--- config.mk ---
export PLATFORM = asap7
export DESIGN_NAME = food_placer
export DESIGN_NICKNAME = d
export VERILOG_FILES = /design/src/rtl/food_placer.sv
export SDC_FILE = /design/constraint.sdc
export NUM_CORES = 1
export LEC_CHECK = 0
export BUFFER_PORTS_ARGS = -buffer_cell BUFx2_ASAP7_75t_R
export CORE_MARGIN = 1.5
export CORE_UTILIZATION = 46
export CORNER = BC
export DETAILED_ROUTE_END_ITERATION = 7
export GPL_ROUTABILITY_DRIVEN = 0
export HOLD_SLACK_MARGIN = 2.0
export PLACE_DENSITY_LB_ADDON = 0.08
export SLEW_MARGIN = 25
export SYNTH_ARGS = -nofsm -noshare
export SYNTH_HDL_FRONTEND = slang
export SYNTH_SLANG_ARGS = --single-unit
--- constraint.sdc ---
# times in ps, capacitances in fF
create_clock -name clk_i -period 350 [get_ports clk_i]
set_input_delay 87.5 -clock clk_i [delete_from_list [all_inputs] [get_ports clk_i]]
set_output_delay 87.5 -clock clk_i [all_outputs]
set_load 0.5 [all_outputs]
--- src/rtl/food_placer.sv ---
// Food placer: draws random board cells until a free one is found, then reports it.
// Optional linear fallback scan is enabled by defining FOOD_LINEAR_FALLBACK_EN.
module food_placer #(
  parameter int MAX_TRIES = 16
) (
  input  logic       clk_i,
  input  logic       reset_i,
  input  logic       spawn_req_i,
  input  logic [5:0] rnd_i,
  input  logic       occ_hit_i,
  output logic [5:0] occ_addr_o,
  output logic [5:0] food_pos_o,
  output logic       busy_o,
  output logic       done_o,
  output logic       fail_o
);

  typedef enum logic [2:0] {IDLE, SAMPLE, CHECK, SCAN, DONE, FAIL} state_e;

  localparam logic [5:0] MaxTriesC = 6'(MAX_TRIES);

  state_e     state_q, state_d;
  logic [5:0] tries_q, tries_d;
  logic [5:0] cand_q, cand_d;
  logic [5:0] food_pos_q, food_pos_d;
`ifdef FOOD_LINEAR_FALLBACK_EN
  logic [5:0] scan_ptr_q, scan_ptr_d;
  logic [5:0] scan_cnt_q, scan_cnt_d;
`endif

  always_ff @(posedge clk_i) begin
    if (reset_i) begin
      state_q    <= IDLE;
      tries_q    <= '0;
      cand_q     <= '0;
      food_pos_q <= '0;
`ifdef FOOD_LINEAR_FALLBACK_EN
      scan_ptr_q <= '0;
      scan_cnt_q <= '0;
`endif
    end else begin
      state_q    <= state_d;
      tries_q    <= tries_d;
      cand_q     <= cand_d;
      food_pos_q <= food_pos_d;
`ifdef FOOD_LINEAR_FALLBACK_EN
      scan_ptr_q <= scan_ptr_d;
      scan_cnt_q <= scan_cnt_d;
`endif
    end
  end

  always_comb begin
    state_d    = state_q;
    tries_d    = tries_q;
    cand_d     = cand_q;
    food_pos_d = food_pos_q;
    occ_addr_o = '0;
    busy_o     = 1'b0;
    done_o     = 1'b0;
    fail_o     = 1'b0;
`ifdef FOOD_LINEAR_FALLBACK_EN
    scan_ptr_d = scan_ptr_q;
    scan_cnt_d = scan_cnt_q;
`endif
    case (state_q)
      IDLE: begin
        if (spawn_req_i) begin
          tries_d = '0;
          state_d = SAMPLE;
        end
      end
      SAMPLE: begin
        busy_o  = 1'b1;
        cand_d  = rnd_i;
        tries_d = tries_q + 6'd1;
        state_d = CHECK;
      end
      CHECK: begin
        busy_o     = 1'b1;
        occ_addr_o = cand_q;
        if (!occ_hit_i) begin
          food_pos_d = cand_q;
          state_d    = DONE;
        end else if (tries_q < MaxTriesC) begin
          state_d = SAMPLE;
        end else begin
`ifdef FOOD_LINEAR_FALLBACK_EN
          scan_ptr_d = cand_q + 6'd1;
          scan_cnt_d = '0;
          state_d    = SCAN;
`else
          state_d = FAIL;
`endif
        end
      end
`ifdef FOOD_LINEAR_FALLBACK_EN
      // scan_cnt_q counts cells already rejected; the 64th rejection ends the scan
      SCAN: begin
        busy_o     = 1'b1;
        occ_addr_o = scan_ptr_q;
        if (!occ_hit_i) begin
          food_pos_d = scan_ptr_q;
          state_d    = DONE;
        end else if (scan_cnt_q == 6'd63) begin
          state_d = FAIL;
        end else begin
          scan_ptr_d = scan_ptr_q + 6'd1;
          scan_cnt_d = scan_cnt_q + 6'd1;
        end
      end
`endif
      DONE: begin
        done_o  = 1'b1;
        state_d = IDLE;
      end
      FAIL: begin
        fail_o  = 1'b1;
        state_d = IDLE;
      end
      default: state_d = IDLE;
    endcase
  end

  assign food_pos_o = food_pos_q;

endmodule

==> metrics.md, run 1 <==
| Metric | Value |
|---|---|
| Run status | completed |
| Normalized max-slew margin | 77.6% |
| Die Ht | 8.64 um |
| Setup Fix Bufs, Post-CTS | 0 |
| Final hold violations | 0 |
| Part of the power in combinational logic | 12.6% |
| Layout cell share with drive strength beyond 1 | 38.8% |
| GRT busiest layer | M2 |
| M2 Usage GRT | 10.4% |
| Detail Route Antenna Nets | 0 |
| Seq/Total Area, Yosys | 41.8% |
| Vias/cell | 5.53 |
| Top-count cell post-synth | DFFHQNx1 |
| Max_cap viols | 0 |
| Fin util | 56.1% |
| Crit path launch type | flop |
| Via count | 934 |
| Row cnt | 20 |
| RSZ-0062 raised after global routing | false |
| Clock latency on the worst-skew pair | 35 ps |
| Flops & latches, synth | 21 |
| P per Cell Area | 10900 nW/um^2 |
| Die footprint | 74.7 sq um |
| Ant diodes | 0 |
| DP Cell Count | 165 |
| Worst EP required | 263 ps |
| Reg power frac | 54.8% |
| Drt first pass iters | 2 |
| Psw | 0.0462 mW |
| R2R Setup Slk | 184 ps |
| WL M4 | 10 um |
| Endpoints failing setup | 0 |
| Max Freq | 3550 MHz |
| Remaining Overflow, GRT | 0 |
| Clock Sinks | 21 |
| Switching share of power | 24.9% |
| Initial core utilization | 48.3% |
| Core Area | 30.3 sq um |
| M2 WL | 120 um |
| Detailed placement HPWL | 187 um |
| Final net count | 140 |
| Reg clk slew, reported paths | 27 ps |
| Post-synth top area share | 41.8% |
| Top cell type by total area after synthesis | DFFHQNx1 |
| Initial DRC count | 38 |
| GRT Resource Usage Total | 4.13% |
| Post-Route Skew | 2.77 ps |
| TritonCTS clock tree | done |
| Worst setup path start | state_q[0]$_SDFFE_PP0P_ |
| Post-route design area | 17.0 sq um |
| Hold Path Class | flop to flop |
| Per-cell routed wire length | 1.42 um |
| Largest net degree at the start of global routing | 16 |
| PortBufs | 24 |
| Worst Tran Pin Value | 71.8 ps |
| TNS Setup | 0 ps |
| M4 Use GR | 1.40% |
| Remaining DRCs | 0 |
| H-Tree Depth | 1 |
| TritonCTS buffer count | 3 |
| Top post-synthesis cells by area | DFFHQNx1 (42%), NAND2x1 (11%), OA211x2 (10%) |
| Setup CP Type | flop to output port |
| Crit-path max FO | 9 |
| Pint | 0.139 mW |
| Io pins | 25 |
| Fin crit share | 80.6% |
| Max clock buf depth | 2 |
| Vias in the first global route | 895 |
| Post-cts gate resize count | 0 |
| Critical Path AT | 195 ps |
| RR Startpoint | state_q[1]$_SDFFE_PP0P_ |
| Number of distinct library cells after synthesis | 25 |
| Asr flop ratio synth | 0% |
| Top cells by count, synth | DFFHQNx1 (21), NAND2x1 (19), OA211x2 (13), INVx1 (12), NOR2x1 (9) |
| Post-Syn Nets | 118 |
| Max Slew Vio Count | 0 |
| Clock Tree Root | BUFx2 |
| Largest vdd supply drop | 4580 uV |
| Worst setup path endpoint | busy_o |
| Syn. warnings | 1 |
| Crit path time final | 282 ps |
| Area after DPL | 16.6 sq um |
| Post-Syn Area | 14.7 sq um |
| First-pass GRT wire length | 402 um |
| R2R depth | 4 |
| R2r endpoint | food_pos_o[5]$_SDFFE_PP0P_ |
| Crit end category | output port |
| Layout area overhead | 16.1% |
| Final WL | 240 um |
| Die width | 8.64 um |
| Mapped Cells | 108 |
| Top FF cell, synth | DFFHQNx1 |
| Leak Pwr | 10.3 nW |
| Hold_buf cts | 0 |
| Grt M3 use | 6.25% |
| M3 wire length | 93 um |
| Clock power share | 32.5% |
| Syn avg cell area | 0.136 sq um |
| Non-filler cells, final | 169 |
registers in the layout, summed over array words and instances, names as in the netlist:
name	flops
food_pos_o	6
state_q	3
tries_q	6
cand_q	6
cells by family after synthesis:
logic type	share of synthesized area (%)
AOI/OAI and AO/OA	18.2
xor gates and xnor gates	1.09
buffers and inverters	10.4
DFF	41.8
and+or+nand+nor	28.5
metal layers:
| layer | part of all wire [%] | vias up |
|---|---|---|
| M1 | - | 399 |
| M2 | 50 | 478 |
| M3 | 39 | 41 |
| M4 | 4.2 | 16 |
| M5 | 6.3 | 0 |
| M6 | 0 | 0 |
| M7 | 0 | - |
power groups by stage:
| stage | Sequential, mW | Clock (mW) | Combinational (mW) |
|---|---|---|---|
| final | 0.102 | 0.0604 | 0.0234 |
| after global routing | 0.102 | 0.0638 | 0.0248 |
| after CTS | 0.102 | 0.0616 | 0.0236 |
| after detailed placement | 0.105 | 0 | 0.0235 |
| after global placement | 0.105 | 0 | 0.0233 |
| after floorplan | 0.104 | 0 | 0.0234 |
critical path: stages (launching register included):
cell	delay, ps
DFFHQNx1	60
INVx1	19
OR3x1	45
NAND2x1	18
BUFx2	16
placed cells by master (no fill, tap or decap), types with 2 or more instances in the layout:
cell type / n
OR2x2: 2
NAND2x1: 19
BUFx2: 27
NOR2x1: 9
AND3x1: 5
AO21x1: 2
INVx1: 12
AOI21x1: 3
OA211x2: 13
DFFHQNx1: 21
OR3x1: 4
cell type report:
cell class,instances,area (sq um)
inverters,12,0.525
clock buffers,4,0.452
well taps,40,1.17
repair buffers,24,1.75
fillers,175,13.3
flip-flops and latches,21,6.12
multi-input cells,68,7.00
worst min path at each step:
stage | start | endpoint | slack (ps) | depth (start not counted)
final | tries_q[2]$_SDFFE_PP0P_ | tries_q[2]$_SDFFE_PP0P_ | 37 | 1
after global routing | tries_q[2]$_SDFFE_PP0P_ | tries_q[2]$_SDFFE_PP0P_ | 38 | 1
after CTS | tries_q[2]$_SDFFE_PP0P_ | tries_q[2]$_SDFFE_PP0P_ | 37 | 1
after detailed placement | tries_q[2]$_SDFFE_PP0P_ | tries_q[2]$_SDFFE_PP0P_ | 36 | 1
after global placement | tries_q[2]$_SDFFE_PP0P_ | tries_q[2]$_SDFFE_PP0P_ | 36 | 1
after floorplan | tries_q[2]$_SDFFE_PP0P_ | tries_q[2]$_SDFFE_PP0P_ | 35 | 1
stage by stage:
step	setup slack (ps)	hold slack [ps]	power, mW
global route	59.9	38.5	0.191
detailed placement	111	36.3	0.129
floorplan	147	35.0	0.127
finish	68.0	36.8	0.185
CTS	67.5	37.2	0.187
global placement	112	36.3	0.129
(Power assumes the default switching activity.)
==> run 2, diff against run 1 <==
ABC_AREA = 1   (was default)
clock period = 240 ps   (was 350 ps; I/O delays follow)
==> metrics.md, run 2 <==
| Metric | Value |
|---|---|
| Run status | completed |
| Reg clk slew, reported paths | 28 ps |
| Largest vdd supply drop | 8630 uV |
| Worst EP required | 180 ps |
| Worst setup margin | 9.35 ps |
| Vias/cell | 5.66 |
| Detail Route Antenna Nets | 0 |
| Vias in the first global route | 1082 |
| Max clock buf depth | 2 |
| Per-cell routed wire length | 1.47 um |
| Post-Syn Nets | 131 |
| Worst Tran Pin Value | 80.4 ps |
| Critical Path AT | 171 ps |
| Ant diodes | 0 |
| Remaining DRCs | 0 |
| First-pass GRT wire length | 474 um |
| Post-route design area | 18.7 sq um |
| Via count | 1052 |
| Post-Syn Area | 15.8 sq um |
| Syn avg cell area | 0.131 sq um |
| TritonCTS buffer count | 3 |
| Syn. warnings | 1 |
| P per Cell Area | 15900 nW/um^2 |
| Clock Tree Root | BUFx2 |
| Normalized max-slew margin | 74.9% |
| H-Tree Depth | 1 |
| Total Power | 0.298 mW |
| Post-Route Skew | 2.76 ps |
| Commonest non-fill, non-tap cell in the layout | BUFx2 |
| Post-synth top area share | 38.6% |
| Detailed placement HPWL | 220 um |
| Fin crit share | 96.1% |
| Max_cap viols | 0 |
| Max Slew Vio Count | 0 |
| Die footprint | 78.7 sq um |
| Remaining Overflow, GRT | 0 |
| GRT Resource Usage Total | 4.64% |
| Largest net degree at the start of global routing | 18 |
| Row cnt | 21 |
| Top post-synthesis cells by area | DFFHQNx1 (39%), AOI21x1 (13%), NOR2x1 (6.6%) |
| Core Area | 33.1 sq um |
| Crit-path max FO | 8 |
| Final WL | 274 um |
| Fin util | 56.7% |
| Initial core utilization | 47.9% |
| Worst slack, placed | 46.6 ps |
| Non-filler cells, final | 186 |
| Number of distinct library cells after synthesis | 22 |
| Die width | 8.87 um |
| Hold Path Class | input pin to flop |
| Hold_ws | 36.7 ps |
| Clock Sinks | 21 |
| Initial DRC count | 15 |
| Final hold violations | 0 |
| Crit end category | output port |
| Hold_buf cts | 0 |
| Crit path launch type | flop |
| Setup CP Type | flop to output port |
| Final net count | 155 |
| RSZ-0062 raised after global routing | false |
| Leading cell types in the layout, fill and taps excluded | BUFx2 (27), DFFHQNx1 (21), AOI21x1 (18), INVx1 (13), NOR2x1 (12) |
| TNS Setup | 0 ps |
| Drt first pass iters | 2 |
| Top FF cell, synth | DFFHQNx1 |
| Crit path time final | 231 ps |
| Die Ht | 8.87 um |
| Layout cell share with drive strength beyond 1 | 36.1% |
| Max Freq | 4340 MHz |
| Endpoints failing setup | 0 |
| Mapped Cells | 121 |
| Clock latency on the worst-skew pair | 35 ps |
| Top cell type by total area after synthesis | DFFHQNx1 |
| Leak Pwr | 10.6 nW |
| PortBufs | 24 |
| Asr flop ratio synth | 0% |
| Layout area overhead | 18.2% |
| Top cells by count, synth | DFFHQNx1 (21), AOI21x1 (18), INVx1 (13), NOR2x1 (12), NAND2x1 (11) |
| Area after DPL | 18.2 sq um |
| Seq/Total Area, Yosys | 38.6% |
| TritonCTS clock tree | done |
| DP Cell Count | 182 |
| Flops & latches, synth | 21 |
| Top-count cell post-synth | DFFHQNx1 |
| Io pins | 25 |
## run 2: layout make-up
cell class / count / area (sq um)
fillers: 184 / 14.3
multi-input cells: 77 / 8.22
flip-flops and latches: 21 / 6.12
repair buffers: 26 / 1.92
well taps: 42 / 1.22
inverters: 16 / 0.787
clock buffers: 4 / 0.452
## run 2: cell families (layout without fill, tap and decap cells)
group	after synthesis	in the layout	synth area share [%]
DFF	21	21	38.6
AOI/OAI and AO/OA	33	33	23.4
buffers and inverters	23	46	9.84
and+or+nand+nor	44	44	28.2
## run 2: layer usage
layer | track usage [%] | vias to the layer above | wire length, um
M7 | 0 | - | 0
M6 | 0 | 0 | 0
M5 | 1.94 | 0 | 16
M4 | 2.04 | 19 | 18
M3 | 9.20 | 41 | 131
M2 | 9.52 | 552 | 108
M1 | - | 440 | -
## run 2: path summary, 6_finish.rpt
check / slack, ps / cells after the start / from / to
worst max-delay path: 9 / 4 / state_q[2]$_SDFFE_PP0P_ / occ_addr_o[4]
worst min-delay path: 37 / 2 / rnd_i[2] / cand_q[2]$_SDFFE_PP0P_
worst max register to register: 89 / 5 / state_q[2]$_SDFFE_PP0P_ / tries_q[3]$_SDFFE_PP0P_
worst min register to register: 48 / 2 / tries_q[3]$_SDFFE_PP0P_ / tries_q[3]$_SDFFE_PP0P_
## run 2: repair_timing
item | in CTS | in global routing
endpoints found under the hold margin | 0 | 0
setup buffers | 0 | 0
setup endpoints to repair | 0 | 7
gates resized for setup | 0 | 1
## run 2: critical path: stages, from the launching register on
cell and delay [ps]:
DFFHQNx1 55, NAND2x2 23, OR2x2 31, NOR2x1 10
BUFx2 15
## run 2: where the power goes
part           leakage (nW)  switching [mW]  internal, mW
Combinational          6.79          0.0343        0.0232
Clock                 0.359          0.0424        0.0452
Sequential             3.44         0.00961         0.143
Total                  10.6          0.0863         0.211
==> run 3, diff against run 2 <==
CORE_UTILIZATION = 58   (was 46)
clock period = 280 ps   (was 240 ps; I/O delays follow)
==> metrics.md, run 3 (synthesis gave the netlist of run 2 again) <==
| Metric | Value |
|---|---|
| Crit end category | output port |
| Worst setup margin | 24.1 ps |
| Die footprint | 67.7 sq um |
| Max_cap viols | 0 |
| Crit-path max FO | 8 |
| Reg power frac | 56.6% |
| Setup CP Type | flop to output port |
| Psw | 0.0717 mW |
| Worst EP required | 210 ps |
| Per-cell routed wire length | 1.42 um |
| Io pins | 25 |
| Leading cell types in the layout, fill and taps excluded | BUFx2 (28), DFFHQNx1 (21), AOI21x1 (18), INVx1 (13), NOR2x1 (12) |
| Crit path launch type | flop |
| Hold Path Class | input pin to flop |
| Run status | completed |
| Detail Route Antenna Nets | 0 |
| Crit path time final | 256 ps |
| Total Power | 0.232 mW |
| Max clock buf depth | 2 |
| R2R Setup Slk | 134 ps |
| Vias/cell | 5.83 |
| Clock power share | 23.2% |
| P per Cell Area | 12700 nW/um^2 |
| TNS Setup | 0 ps |
| Row cnt | 18 |
| Hold_ws | 47.7 ps |
| Clock Sinks | 21 |
| Switching share of power | 30.9% |
| Pint | 0.160 mW |
| Layout cell share with drive strength beyond 1 | 35.0% |
| TritonCTS buffer count | 3 |
| Worst Tran Pin Value | 78.3 ps |
| Clock latency on the worst-skew pair | 35 ps |
| Final hold violations | 0 |
| Clock Tree Root | BUFx2 |
| Max Slew Vio Count | 0 |
| Worst slack, placed | 66.5 ps |
| Ant diodes | 0 |
| Largest vdd supply drop | 6520 uV |
| Setup Fix Bufs, Post-CTS | 0 |
| PortBufs | 24 |
| Endpoints failing setup | 0 |
| Initial DRC count | 16 |
| Remaining Overflow, GRT | 0 |
| GRT Resource Usage Total | 4.83% |
| DP Cell Count | 175 |
| Commonest non-fill, non-tap cell in the layout | BUFx2 |
| Core Area | 25.2 sq um |
| Drt first pass iters | 2 |
| Part of the power in combinational logic | 20.2% |
| Final WL | 254 um |
| Post-cts gate resize count | 0 |
| Post-Route Skew | 2.65 ps |
| Normalized max-slew margin | 75.5% |
| Max Freq | 3910 MHz |
| H-Tree Depth | 1 |
| RSZ-0062 raised after global routing | false |
| Initial core utilization | 62.9% |
| Critical Path AT | 186 ps |
| Hold_buf cts | 0 |
| Vias in the first global route | 1016 |
| Via count | 1043 |
| First-pass GRT wire length | 426 um |
| Remaining DRCs | 0 |
| TritonCTS clock tree | done |
| Non-filler cells, final | 179 |
| Leak Pwr | 10.2 nW |
| Final net count | 154 |
| Die Ht | 8.23 um |
| Layout area overhead | 15.2% |
| Fin crit share | 91.4% |
| Die width | 8.23 um |
| Reg clk slew, reported paths | 26 ps |
| Largest net degree at the start of global routing | 18 |
| Detailed placement HPWL | 202 um |
run 3: cell count changes in the layout (fill, tap and decap cells not counted):
| cell | delta |
|---|---|
| BUFx12 | -1 |
| BUFx2 | +1 |
| BUFx3 | -1 |
| NAND2x1 | +1 |
| NAND2x2 | -1 |
run 3: path summary, 6_finish.rpt:
path,cells past startpoint,end,from
min reg2reg,2,tries_q[3]$_SDFFE_PP0P_,tries_q[3]$_SDFFE_PP0P_
max reg2reg,5,tries_q[4]$_SDFFE_PP0P_,state_q[2]$_SDFFE_PP0P_
min,2,cand_q[1]$_SDFFE_PP0P_,rnd_i[1]
max,4,occ_addr_o[5],state_q[0]$_SDFFE_PP0P_
run 3: final cells by class:
cell class	count	area, sq um
Sequential cell	21	6.12
Multi-Input combinational cell	77	8.16
Timing Repair Buffer	25	1.84
Fill cell	151	6.94
Tap cell	36	1.05
Inverter	16	0.787
Clock buffer	4	0.292
run 3: per-stage QoR:
| step | cell area (sq um) | util (%) |
|---|---|---|
| floorplan | 15.8 | - |
| global placement | 18.0 | 71.3 |
| detailed placement | 18.0 | 71.3 |
| CTS | 18.3 | 72.5 |
| global route | 18.3 | 72.5 |
| finish | 18.3 | 72.5 |
run 3: metal layers:
metal	track usage (%)	wire length (um)
M6	0	0
M3	9.06	122
M4	1.51	13
M2	10.4	106
M5	2.71	11
M7	0	0
run 3: power groups by stage:
stage	registers, mW	logic, mW	clock network [mW]
finish	0.131	0.0468	0.0539
global route	0.132	0.0493	0.0574
CTS	0.131	0.0472	0.0546
detailed placement	0.136	0.0470	0
global placement	0.136	0.0464	0
floorplan	0.135	0.0430	0
run 3: critical path, cell delays in order, from the launching register on:
cell and delay, ps:
DFFHQNx1 59, NAND2x1 31, OR2x2 34, NOR2x1 10
BUFx2 15
